===== src/rtl/gpr_file_sb_pkg.sv =====
// gpr_pkg: shared constants, types and helpers for the GPR file with scoreboard.
// Contents: default geometry, data/address typedefs, and an address-range check
// that is used wherever DEPTH may not be a power of two.
package gpr_pkg;

  localparam int GPR_WIDTH = 16;
  localparam int GPR_DEPTH = 8;
  localparam int GPR_AW    = $clog2(GPR_DEPTH);

  typedef logic [GPR_WIDTH-1:0] gpr_data_t;
  typedef logic [GPR_AW-1:0]    gpr_addr_t;

  // True when addr names an existing register.
  function automatic logic gpr_addr_valid(input int unsigned addr, input int unsigned depth);
    return addr < depth;
  endfunction

endpackage


===== src/rtl/gpr_file_sb_if.sv =====
// gpr_file_sb_if: decode/writeback <-> register file bus.
// master: drives write port(s), read requests and reservations (decode/writeback).
// slave : register file; returns read data, read busy flags, rsv_ok and busy_vec.
// Multi-port fields are flattened: port p occupies [p*W +: W].
interface gpr_file_sb_if #(
  parameter int WIDTH  = 16,
  parameter int DEPTH  = 8,
  parameter int NUM_RD = 2,
  parameter int NUM_WR = 1,
  localparam int AW    = $clog2(DEPTH)
);
  logic [NUM_WR-1:0]       wr_en;
  logic [NUM_WR*AW-1:0]    wr_addr;
  logic [NUM_WR*WIDTH-1:0] wr_data;
  logic [NUM_RD-1:0]       rd_en;
  logic [NUM_RD*AW-1:0]    rd_addr;
  logic [NUM_RD*WIDTH-1:0] rd_data;
  logic [NUM_RD-1:0]       rd_busy;
  logic                    rsv_en;
  logic [AW-1:0]           rsv_addr;
  logic                    rsv_ok;
  logic [DEPTH-1:0]        busy_vec;

  modport master (
    output wr_en, wr_addr, wr_data, rd_en, rd_addr, rsv_en, rsv_addr,
    input  rd_data, rd_busy, rsv_ok, busy_vec
  );

  modport slave (
    input  wr_en, wr_addr, wr_data, rd_en, rd_addr, rsv_en, rsv_addr,
    output rd_data, rd_busy, rsv_ok, busy_vec
  );
endinterface


===== src/rtl/gpr_file_sb_scoreboard.sv =====
// gpr_scoreboard: per-register busy bits for RAW hazard detection.
// Ports: clk, rst (async, active-high); wr_en_i/wr_addr_i (writeback, clears busy);
// rsv_en_i/rsv_addr_i (issue, sets busy); rsv_ok_o (comb accept); busy_vec_o (state).
module gpr_scoreboard
  import gpr_pkg::*;
#(
  parameter int DEPTH   = 8,
  parameter int NUM_WR  = 1,
  parameter int ZERO_R0 = 0,
  localparam int AW     = $clog2(DEPTH)
) (
  input  logic                 clk,
  input  logic                 rst,
  input  logic [NUM_WR-1:0]    wr_en_i,
  input  logic [NUM_WR*AW-1:0] wr_addr_i,
  input  logic                 rsv_en_i,
  input  logic [AW-1:0]        rsv_addr_i,
  output logic                 rsv_ok_o,
  output logic [DEPTH-1:0]     busy_vec_o
);

  logic [DEPTH-1:0] busy_q, busy_d;
  logic [DEPTH-1:0] wr_hit;
  logic             rsv_is_r0;

  always_comb begin
    wr_hit = '0;
    for (int p = 0; p < NUM_WR; p++) begin
      if (wr_en_i[p] && gpr_addr_valid(32'(wr_addr_i[p*AW +: AW]), DEPTH))
        wr_hit[wr_addr_i[p*AW +: AW]] = 1'b1;
    end

    // Hardwired R0 has no producer to wait for, so it is always accepted.
    rsv_is_r0 = (ZERO_R0 != 0) && (rsv_addr_i == '0);

    rsv_ok_o = 1'b0;
    if (rsv_en_i && gpr_addr_valid(32'(rsv_addr_i), DEPTH))
      rsv_ok_o = rsv_is_r0 || !busy_q[rsv_addr_i] || wr_hit[rsv_addr_i];

    // Clear first, then set: a same-cycle write and new reservation leaves
    // the register owned by the new producer.
    busy_d = busy_q & ~wr_hit;
    if (rsv_ok_o && !rsv_is_r0)
      busy_d[rsv_addr_i] = 1'b1;
  end

  always_ff @(posedge clk or posedge rst) begin
    if (rst) busy_q <= '0;
    else     busy_q <= busy_d;
  end

  assign busy_vec_o = busy_q;

endmodule


===== src/rtl/gpr_file_sb.sv =====
// gpr_file_sb: parametrised GPR file with N read / M write ports, optional
// hardwired-zero R0, same-cycle write-to-read bypass and a busy scoreboard.
// Ports: clk, rst (async, active-high); bus (gpr_file_sb_if.slave) carrying
// write ports, read ports (comb data + busy), reservation and busy_vec.
module gpr_file_sb
  import gpr_pkg::*;
#(
  parameter int WIDTH   = GPR_WIDTH,
  parameter int DEPTH   = GPR_DEPTH,
  parameter int NUM_RD  = 2,
  parameter int NUM_WR  = 1,
  parameter int ZERO_R0 = 0,
  parameter int BYPASS  = 1,
  localparam int AW     = $clog2(DEPTH)
) (
  input logic          clk,
  input logic          rst,
  gpr_file_sb_if.slave bus
);

  logic [DEPTH-1:0][WIDTH-1:0] regs_q, regs_d;
  logic [DEPTH-1:0]            busy_vec;

  // Storage: ports applied in ascending order so the highest port wins a tie.
  always_comb begin
    regs_d = regs_q;
    for (int p = 0; p < NUM_WR; p++) begin
      if (bus.wr_en[p] && gpr_addr_valid(32'(bus.wr_addr[p*AW +: AW]), DEPTH) &&
          !((ZERO_R0 != 0) && (bus.wr_addr[p*AW +: AW] == '0)))
        regs_d[bus.wr_addr[p*AW +: AW]] = bus.wr_data[p*WIDTH +: WIDTH];
    end
  end

  always_ff @(posedge clk or posedge rst) begin
    if (rst) regs_q <= '0;
    else     regs_q <= regs_d;
  end

  gpr_scoreboard #(
    .DEPTH   (DEPTH),
    .NUM_WR  (NUM_WR),
    .ZERO_R0 (ZERO_R0)
  ) u_sb (
    .clk        (clk),
    .rst        (rst),
    .wr_en_i    (bus.wr_en),
    .wr_addr_i  (bus.wr_addr),
    .rsv_en_i   (bus.rsv_en),
    .rsv_addr_i (bus.rsv_addr),
    .rsv_ok_o   (bus.rsv_ok),
    .busy_vec_o (busy_vec)
  );

  assign bus.busy_vec = busy_vec;

  // Read ports: one mux per port.
  for (genvar r = 0; r < NUM_RD; r++) begin : g_rd
    logic [AW-1:0]    addr;
    logic [WIDTH-1:0] data;
    logic             busy;
    logic             byp_hit;

    assign addr = bus.rd_addr[r*AW +: AW];

    always_comb begin
      data    = '0;
      busy    = 1'b0;
      byp_hit = 1'b0;
      if (bus.rd_en[r] && gpr_addr_valid(32'(addr), DEPTH) &&
          !((ZERO_R0 != 0) && (addr == '0))) begin
        data = regs_q[addr];
        busy = busy_vec[addr];
        if (BYPASS != 0) begin
          for (int p = 0; p < NUM_WR; p++) begin
            if (bus.wr_en[p] && (bus.wr_addr[p*AW +: AW] == addr)) begin
              data    = bus.wr_data[p*WIDTH +: WIDTH];
              byp_hit = 1'b1;
            end
          end
        end
        // The producer is delivering right now, so the reader need not stall.
        if (byp_hit) busy = 1'b0;
      end
    end

    assign bus.rd_data[r*WIDTH +: WIDTH] = data;
    assign bus.rd_busy[r]                = busy;
  end

endmodule


===== src/flat_wrapper.sv =====
// flat-port wrapper written by rule: the top's interface ports become plain ports
module gpr_file_sb_flat import gpr_pkg::*;
#(
  parameter int WIDTH   = GPR_WIDTH,
  parameter int DEPTH   = GPR_DEPTH,
  parameter int NUM_RD  = 2,
  parameter int NUM_WR  = 1,
  parameter int ZERO_R0 = 0,
  parameter int BYPASS  = 1,
  localparam int AW     = $clog2(DEPTH)
)
  (clk, rst, bus_wr_en, bus_wr_addr, bus_wr_data, bus_rd_en, bus_rd_addr, bus_rsv_en, bus_rsv_addr, bus_rd_data, bus_rd_busy, bus_rsv_ok, bus_busy_vec);
  gpr_file_sb_if #(.WIDTH(WIDTH), .DEPTH(DEPTH), .NUM_RD(NUM_RD), .NUM_WR(NUM_WR)) bus_i ();
  input logic clk;
  input logic rst;
  input wire logic [$bits(bus_i.wr_en)-1:0] bus_wr_en;
  input wire logic [$bits(bus_i.wr_addr)-1:0] bus_wr_addr;
  input wire logic [$bits(bus_i.wr_data)-1:0] bus_wr_data;
  input wire logic [$bits(bus_i.rd_en)-1:0] bus_rd_en;
  input wire logic [$bits(bus_i.rd_addr)-1:0] bus_rd_addr;
  input wire logic [$bits(bus_i.rsv_en)-1:0] bus_rsv_en;
  input wire logic [$bits(bus_i.rsv_addr)-1:0] bus_rsv_addr;
  output wire logic [$bits(bus_i.rd_data)-1:0] bus_rd_data;
  output wire logic [$bits(bus_i.rd_busy)-1:0] bus_rd_busy;
  output wire logic [$bits(bus_i.rsv_ok)-1:0] bus_rsv_ok;
  output wire logic [$bits(bus_i.busy_vec)-1:0] bus_busy_vec;
  assign bus_i.wr_en = bus_wr_en;
  assign bus_i.wr_addr = bus_wr_addr;
  assign bus_i.wr_data = bus_wr_data;
  assign bus_i.rd_en = bus_rd_en;
  assign bus_i.rd_addr = bus_rd_addr;
  assign bus_i.rsv_en = bus_rsv_en;
  assign bus_i.rsv_addr = bus_rsv_addr;
  assign bus_rd_data = bus_i.rd_data;
  assign bus_rd_busy = bus_i.rd_busy;
  assign bus_rsv_ok = bus_i.rsv_ok;
  assign bus_busy_vec = bus_i.busy_vec;
  gpr_file_sb #(.WIDTH(WIDTH), .DEPTH(DEPTH), .NUM_RD(NUM_RD), .NUM_WR(NUM_WR), .ZERO_R0(ZERO_R0), .BYPASS(BYPASS)) u_core (.clk(clk), .rst(rst), .bus(bus_i));
endmodule

===== config.mk =====
export PLATFORM = asap7
export DESIGN_NAME = gpr_file_sb_flat
export DESIGN_NICKNAME = d
export VERILOG_FILES = /design/src/rtl/gpr_file_sb_pkg.sv /design/src/rtl/gpr_file_sb_if.sv /design/src/rtl/gpr_file_sb_scoreboard.sv /design/src/rtl/gpr_file_sb.sv /design/src/flat_wrapper.sv
export SDC_FILE = /design/constraint.sdc
export NUM_CORES = 1
export LEC_CHECK = 0
export ABC_AREA = 1
export CAP_MARGIN = 30
export CORE_UTILIZATION = 49
export CORNER = TC
export DETAILED_ROUTE_END_ITERATION = 16
export DONT_BUFFER_PORTS = 1
export HOLD_SLACK_MARGIN = 8.0
export PLACE_DENSITY = 0.66
export REMOVE_ABC_BUFFERS = 1
export SYNTH_ARGS = -nofsm -noshare
export SYNTH_HDL_FRONTEND = slang
export SYNTH_SLANG_ARGS = --single-unit

===== constraint.sdc =====
# times in ps, capacitances in fF
create_clock -name clk -period 820 [get_ports clk]
set_clock_uncertainty 5 [all_clocks]
set_input_delay 41 -clock clk [delete_from_list [all_inputs] [get_ports clk]]
set_output_delay 41 -clock clk [all_outputs]
set_load 5 [all_outputs]

==> metrics.txt, run 1 <==
crit path time final=413 ps; TritonCTS Buffers=17; setup violators final=0; synth warn=1; synthesized area per cell=0.129 um^2; Req. time, crit path=774 ps; first-pass GRT wire length=5110 um; ys async rst share=100%; crit end category=output port; first-pass iteration count of the detailed router=4; crit path DAT=367 ps; Post-Route Setup TNS=0 ps; sequential area share after synthesis=38.7%; die height=18.5 um; DP Wirelength=1870 um; ys flop type=DFFASRHQNx1; area grow syn2layout=12.5%; final hold viol count=0; starting density of the core=50.1%; row count=60; Post-Syn Area=133 um^2; max cap viols=0; die area=342 um^2; number of setup buffers added after CTS=0; fmax=2420 MHz; worst path cell trace=INVx2 -> NAND2x1 -> AO21x1 -> NOR2x1 -> NAND2x1 -> OAI22x1; share of cells above drive strength 1=15.1%; DRT antenna net count=0; FF+latch count, synth=136; clk root buf=BUFx4; I/O pin cnt=77; core area=266 um^2; Clock transition at path regs=16 ps; Max rail drop VDD=2.12 mV; grt ovf=0; Skew-Pair Late Insertion Delay=85 ps; n_diodes=0; drt total wl=3390 um; DIE WIDTH=18.5 um; Bufs and invs on worst path=1; max incr delay on CP=99 ps; Final GP Congestion=0.541; commonest cells after routing, fill and taps aside=AO21x1, NOR2x1, DFFASRHQNx1, TIEHIx1, BUFx2; maximum root-to-sink buffer count=2; DRT iter0 DRCs=320; Crit Path Category=primary input to output port; vias in the first global route=8,910; crit start category=primary input; CP most frequent cell=NAND2x1; Tcrit/Tclk final=50.4%; CP max FO=36; H-tree depth=4; Vias/cell=7.64; vias=10,300; drt drc=0; GRT Total Usage=11.9%; RSZ-0062 raised after global routing=false; relative slew slack=38.5%; Max Transition Viols Final=0; CTS tree=done; DR WL/cell=2.52 um; Leakage=91.9 nW; status=complete, no violations; largest net degree at the start of global routing=71; PortBufs=0; final-stage net count=1,244; clock sink count=136; Post-Synthesis Cells=1,035; most common cell after layout, fill and taps aside=AO21x1; placed cells=1,197; filler-free cell count of the finished design=1,343; Worst Tran Pin Value=197 ps; Hold Crit Class=primary input to async pin; Synth cell types=23; power density over cell area=4490 nW/um^2; CP max stage cell=NAND2x1; family with the most delay on the worst path=simple AND/OR/NAND/NOR gates
-- worst register-to-register path: stages (launching register included) --
cell	delay (ps)
DFFASRHQNx1	64
INVx1	40
NAND2x1	28
AO21x1	23
AOI21x1	12
NOR2x1	15
OAI21x1	14
BUFx2	37
OAI21x1	17
BUFx2	20
-- report_power, final --
| group | switching, mW | leakage (nW) | internal [mW] |
|---|---|---|---|
| logic | 0.105 | 60.9 | 0.101 |
| registers | 0.0441 | 23.5 | 0.223 |
| clock network | 0.0889 | 7.43 | 0.111 |
| total | 0.238 | 91.9 | 0.435 |
-- layer usage --
metal / wire length, um / up-vias / share of wire (%) / global-route usage (%)
M2: 1290 / 5760 / 38 / 29.2
M3: 1670 / 694 / 49 / 24.1
M7: 0 / - / 0 / 0
M5: 39 / 0 / 1.2 / 1.68
M1: - / 3754 / - / -
M6: 0 / 0 / 0 / 0
M4: 386 / 48 / 11 / 3.40
-- cell families after synthesis --
group,after synthesis,synth area share (%)
xor+xnor,2,0.241
other cells,1,0.0329
compound gates,499,36.1
buf+inv,138,6.98
flops,136,38.7
simple gates,259,17.9
-- cells in the mapped netlist, types with 9 or more instances --
library cell	instances	area, um^2
AND3x1	18	1.57
AO21x1	374	32.7
AO221x1	10	1.46
AOI21x1	58	6.77
BUFx2	93	6.78
DFFASRHQNx1	136	51.6
INVx1	28	1.22
INVx2	9	0.525
NAND2x1	56	4.90
NOR2x1	161	14.1
OAI21x1	38	4.43
OAI22x1	18	2.62
-- through the flow --
stage | util [%] | hold WS (ps) | power [mW] | setup slack (ps) | cell area (um^2)
finish | 56.3 | 10.7 | 0.673 | 407 | 150
global route | 56.3 | 8.42 | 0.692 | 390 | 150
CTS | 56.1 | 8.31 | 0.671 | 412 | 149
detailed placement | 51.1 | 44.8 | 0.454 | 411 | 136
global placement | 51.1 | 44.5 | 0.453 | 412 | 136
floorplan | - | 43.9 | 0.435 | 407 | 132
-- state kept, by name (all words and copies together) (netlist names) --
register                cells
u_core.regs_q             128
u_core.u_sb.busy_vec_o      8
-- worst paths after layout --
kind                                      startpoint                         to  slack (ps)  depth (start not counted)
setup reg to reg           u_core.u_sb.busy_vec_o[6]  u_core.u_sb.busy_vec_o[2]         527                          9
min in group clk                     bus_wr_data[15]         u_core.regs_q[111]          12                          4
hold reg to reg                    u_core.regs_q[68]          u_core.regs_q[68]          75                          2
setup / recovery                      bus_rd_addr[1]             bus_rd_data[9]         407                          6
max in group asynchronous                        rst         u_core.regs_q[126]         690                          6
hold / removal                                   rst          u_core.regs_q[51]          11                          5
-- layout make-up --
cell class	count	area [um^2]
well taps	120	3.50
flip-flops and latches	136	51.6
clock buffers	21	4.16
clock inverters	11	1.24
tie cells	136	5.95
inverters	38	1.91
multi-input cells	760	72.2
repair buffers	121	9.27
fillers	1469	116
-- what timing repair did --
item	CTS	global route
hold endpoints to repair	203	3
endpoints found under the setup margin	0	0
hold buffers	110	3
Power figures use the tool's default switching activity.
==> run 2: changes to the inputs <==
--- a/config.mk
+++ b/config.mk
@@ -12,7 +12,7 @@
 export DETAILED_ROUTE_END_ITERATION = 16
 export DONT_BUFFER_PORTS = 1
 export HOLD_SLACK_MARGIN = 8.0
-export PLACE_DENSITY = 0.66
+export PLACE_DENSITY = 0.69
 export REMOVE_ABC_BUFFERS = 1
 export SYNTH_ARGS = -nofsm -noshare
 export SYNTH_HDL_FRONTEND = slang
==> constraint.sdc (replaced) <==
# times in ps, capacitances in fF
create_clock -name clk -period 380 [get_ports clk]
set_clock_uncertainty 5 [all_clocks]
set_input_delay 19 -clock clk [delete_from_list [all_inputs] [get_ports clk]]
set_output_delay 19 -clock clk [all_outputs]
set_load 5 [all_outputs]
==> run 2 against run 1 <==
Compared with the run above: sequential power rose by 110%; utilization rose by 1.7 points; setup slack got worse by 380 ps; largest cell class unchanged; highest routed layer unchanged.
==> metrics.txt, run 2 (synthesized netlist as in run 1, its figures left out) <==
Hold Crit Class=primary input to flop; Max Transition Viols Final=0 (unchanged); DIE WIDTH=18.5 um (unchanged); power density over cell area=9470 nW/um^2 (+110%); grt ovf=0 (unchanged); worst path cell trace=XOR2x2 -> AO21x1 -> NOR2x1 -> NAND2x1 -> OAI22x1; most flop-heavy register=u_core.regs_q; CTS tree=done; WHS=12.5 ps (+1.74 ps); max incr delay on CP=101 ps (+2 ps); H-tree depth=4 (unchanged); crit path DAT=328 ps (-39 ps); clock sink count=136 (unchanged); Final GP Congestion=0.556 (+2.8%); largest net degree at the start of global routing=71 (unchanged); setup violators final=0 (unchanged); RSZ-0062 raised after global routing=false; final-stage net count=1,301 (+4.6%); maximum root-to-sink buffer count=2 (unchanged); Crit Path Category=primary input to output port; share of cells above drive strength 1=18.8% (+3.7 points); die area=342 um^2 (unchanged); M2 WL=1170 um (-9.8%); Max rail drop VDD=4.76 mV (+120%); post-route total power=1.46 mW (+120%); row count=60 (unchanged); Worst Tran Pin Value=198 ps (+1.07 ps); die height=18.5 um (unchanged); Clock transition at path regs=17 ps (about the same); Leakage=98.3 nW (+6.9%); max reg flops=128 (unchanged); relative slew slack=38.2% (-0.33 points); Req. time, crit path=356 ps (-418 ps); dpl ws=57.7 ps (-354 ps); commonest cells after routing, fill and taps aside=AO21x1, NOR2x1, BUFx2, DFFASRHQNx1, TIEHIx1; DRT antenna net count=0 (unchanged); DR WL/cell=2.40 um (-4.8%); vias=10,500 (+2.5%); fillcell total=1,429 (-2.7%); max cap viols=0 (unchanged); I/O pin cnt=77 (unchanged); first-pass GRT wire length=5170 um (+1.2%); crit path time final=352 ps; drt drc=0 (unchanged); fin worst setup slack=27.6 ps (-379 ps); core area=266 um^2 (unchanged); crit end category=output port; clk root buf=BUFx4; DRT iter0 DRCs=197 (-38%); CP max FO=70 (+94%); fmax=2840 MHz; vias in the first global route=9,468 (+6.3%); first-pass iteration count of the detailed router=4 (unchanged); Tcrit/Tclk final=92.7%; DP Wirelength=1840 um (-1.5%); status=complete, no violations; most common cell after layout, fill and taps aside=AO21x1; M4 routed WL=407 um (+5.4%); GRT Total Usage=12.0% (+0.031 points); Vias/cell=7.51 (-1.6%); area grow syn2layout=15.9%; DP Area=139 um^2 (+2.0%); starting density of the core=50.1% (unchanged); number of setup buffers added after CTS=0 (unchanged); drt total wl=3360 um (-0.86%); TritonCTS Buffers=17 (unchanged); PortBufs=0 (unchanged); final hold viol count=0 (unchanged); crit start category=primary input; Finished Cell Area=154 um^2 (+3.0%); CP max stage cell=NAND2x1; n_diodes=0 (unchanged); Skew-Pair Late Insertion Delay=85 ps (about the same); Detail Route M3 WL=1740 um (+4.2%)
[run 2: power breakdown]
group	total (mW)	leakage [nW]	internal, mW	switching (mW)
Sequential	0.574	23.5	0.480	0.0940
Clock	0.412	7.03	0.223	0.189
Combinational	0.474	67.7	0.241	0.234
[run 2: timing repair]
action / CTS / global route
hold endpoints to repair: 197 / 0
hold buffers: 148 / 0
endpoints found under the setup margin: 1 / 0
[run 2: layout make-up]
| class | count | area, um^2 | share of cell area, % |
|---|---|---|---|
| Multi-Input combinational cell | 760 | 72.2 | 46.8 |
| Sequential cell | 136 | 51.6 | 33.4 |
| Timing Repair Buffer | 178 | 14.3 | 9.25 |
| Tie cell | 136 | 5.95 | 3.85 |
| Clock buffer | 19 | 3.78 | 2.45 |
| Tap cell | 120 | 3.50 | 2.27 |
| Inverter | 38 | 1.91 | 1.24 |
| Clock inverter | 12 | 1.14 | 0.737 |
[run 2: metrics by stage]
stage                     cells  TNS (ps)  utilization (%)
final                      1399         0             58.0
after global routing       1399         0             58.0
after CTS                  1399         0             58.0
after detailed placement   1220         0             52.1
after global placement     1220         0             52.1
after floorplan            1070     -1513                -
[run 2: worst paths after layout]
check	end	slack, ps	depth (start not counted)	start
min reg2reg	u_core.regs_q[71]	75	2	u_core.regs_q[71]
max reg2reg	u_core.u_sb.busy_vec_o[5]	62	10	u_core.u_sb.busy_vec_o[0]
min	u_core.regs_q[63]	12	5	bus_wr_data[15]
min in group asynchronous	u_core.regs_q[122]	18	6	rst
max	bus_rd_data[4]	28	5	bus_rd_addr[0]
max in group asynchronous	u_core.regs_q[0]	298	6	rst
[run 2: worst max-delay path, delay by kind of cell]
kind	cells	cell delay, ps
AND/OR/NAND/NOR	2	135
AO/OA/AOI/OAI	2	73
XOR/XNOR	1	55
[run 2: per-layer routing]
layer  up-vias  share of wire [%]  track usage (%)
M3         724                 52             25.4
M2        5869                 35             28.1
M1        3867                  -                -
M6           0                  0                0
M7           -                  0                0
M5           0                1.4             1.85
M4          52                 12             2.85
==> run 3: changes to the inputs <==
--- a/config.mk
+++ b/config.mk
@@ -11,6 +11,7 @@
 export CORNER = TC
 export DETAILED_ROUTE_END_ITERATION = 16
 export DONT_BUFFER_PORTS = 1
+export GPL_TIMING_DRIVEN = 0
 export HOLD_SLACK_MARGIN = 8.0
 export PLACE_DENSITY = 0.69
 export REMOVE_ABC_BUFFERS = 1
==> run 3 against run 2 <==
Compared with the run above: final cell count is 1.1% lower; maximum frequency is 4.5% lower; critical endpoint is now bus_rd_data[3]; clock power is 1% higher; non-clock buffer count is 16 lower; register-to-register slack better by 5 ps.
==> metrics.txt, run 3 (synthesized netlist as in run 1, its figures left out) <==
M4 routed WL=416 um (+2.2%); crit path time final=369 ps (+16.8 ps); status=complete, no violations; first-pass GRT wire length=5120 um (-1.0%); hold depth=5 (unchanged); DRT antenna net count=0 (unchanged); Hold Crit Class=primary input to flop; clk root buf=BUFx4; crit path DAT=345 ps (+17 ps); combined area of the multi-input logic cells=72.2 um^2 (unchanged); clock sink count=136 (unchanged); core area=266 um^2 (unchanged); I/O pin cnt=77 (unchanged); largest net degree at the start of global routing=71 (unchanged); M2 WL=1170 um (+0.60%); fmax=2710 MHz (-4.5%); die area=342 um^2 (unchanged); Reg2Reg Depth=10 (unchanged); Crit Path Category=primary input to output port; Worst Tran Pin Value=190 ps (-8.11 ps); Req. time, crit path=356 ps (about the same); commonest cells after routing, fill and taps aside=AO21x1, NOR2x1, BUFx2, DFFASRHQNx1, TIEHIx1; relative slew slack=40.7% (+2.5 points); RSZ-0062 raised after global routing=false; CP max FO=36 (-49%); drt total wl=3360 um (+0.12%); Max Transition Viols Final=0 (unchanged); final hold viol count=0 (unchanged); Clock transition at path regs=18 ps (+2 ps); H-tree depth=4 (unchanged); max reg flops=128 (unchanged); PortBufs=0 (unchanged); TritonCTS Buffers=17 (unchanged); Final GP Congestion=0.551 (-0.97%); most common cell after layout, fill and taps aside=AO21x1; number of setup buffers added after CTS=0 (unchanged); Tcrit/Tclk final=97.2% (+4.4 points); DRT iter0 DRCs=264 (+34%); maximum root-to-sink buffer count=2 (unchanged); fillcell total=1,469 (+2.8%); power density over cell area=9380 nW/um^2 (-0.91%); die height=18.5 um (unchanged); first-pass iteration count of the detailed router=6 (+2); Leakage=99.5 nW (+1.3%); share of cells above drive strength 1=17.9% (-0.96 points); starting density of the core=50.1% (unchanged); max cap viols=0 (unchanged); CTS tree=done; crit start category=primary input; most flop-heavy register=u_core.regs_q; vias=10,400 (-1.1%); DR WL/cell=2.43 um (+1.2%); WHS=10.5 ps (-2.02 ps); Vias/cell=7.51 (about the same); n_diodes=0 (unchanged); fin util=58.4% (+0.32 points); row count=60 (unchanged); register area=51.6 um^2 (unchanged); GRT Total Usage=11.9% (-0.052 points); setup violators final=0 (unchanged); crit end category=output port; vias in the first global route=9,354 (-1.2%); Detail Route M3 WL=1710 um (-1.3%); Max rail drop VDD=4.29 mV (-9.8%); grt ovf=0 (unchanged); final-stage net count=1,285 (-1.2%); drt drc=0 (unchanged); DP Wirelength=1920 um (+4.2%); area grow syn2layout=16.6%; Skew-Pair Late Insertion Delay=86 ps (about the same); DIE WIDTH=18.5 um (unchanged)
run 3: worst paths after layout:
kind / startpoint / slack (ps) / to
min in group asynchronous: rst / 21 / u_core.regs_q[44]
hold reg to reg: u_core.regs_q[75] / 75 / u_core.regs_q[75]
hold / removal: bus_wr_data[13] / 10 / u_core.regs_q[125]
max in group asynchronous: rst / 223 / u_core.regs_q[23]
setup / recovery: bus_rd_addr[1] / 11 / bus_rd_data[3]
setup reg to reg: u_core.u_sb.busy_vec_o[2] / 67 / u_core.u_sb.busy_vec_o[5]
run 3: stage by stage:
stage	setup slack, ps	total power [mW]	setup TNS (ps)	std cells	instance area (um^2)
3_3_place_gp	-125	0.977	-17306	1190	135
5_1_grt	0.887	1.50	0	1384	155
2_1_floorplan	-11.1	0.939	-1513	1070	132
3_5_place_dp	5.99	0.986	0	1205	139
4_1_cts	7.00	1.45	0	1384	155
6_report	10.8	1.46	0	1384	155
run 3: layer usage:
metal | up-vias | share of wire [%] | global-route usage (%)
M3 | 772 | 51 | 24.9
M1 | 3836 | - | -
M5 | 2 | 1.5 | 1.81
M2 | 5706 | 35 | 28.1
M6 | 2 | 0 | 0
M7 | - | 0.18 | 0.199
M4 | 74 | 12 | 3.07
run 3: layout make-up:
class,instances,share of cell area (%)
well taps,120,2.25
clock buffers,18,2.28
tie cells,136,3.83
multi-input cells,760,46.5
clock inverters,14,1.31
repair buffers,162,9.33
flip-flops and latches,136,33.2
inverters,38,1.23
run 3: power breakdown:
| group | switching [mW] | internal (mW) |
|---|---|---|
| Clock | 0.202 | 0.214 |
| Combinational | 0.231 | 0.235 |
| Sequential | 0.0939 | 0.480 |
run 3: critical path: stages:
cell and delay (ps):
INVx2 75, NAND2x1 18, AO21x1 31, NOR2x1 38, NAND2x1 77, OAI22x1 69
run 3: timing repair:
| item | CTS | global route |
|---|---|---|
| resized for setup | 0 | 0 |
| hold buffers | 147 | 0 |
| hold endpoints to repair | 272 | 0 |
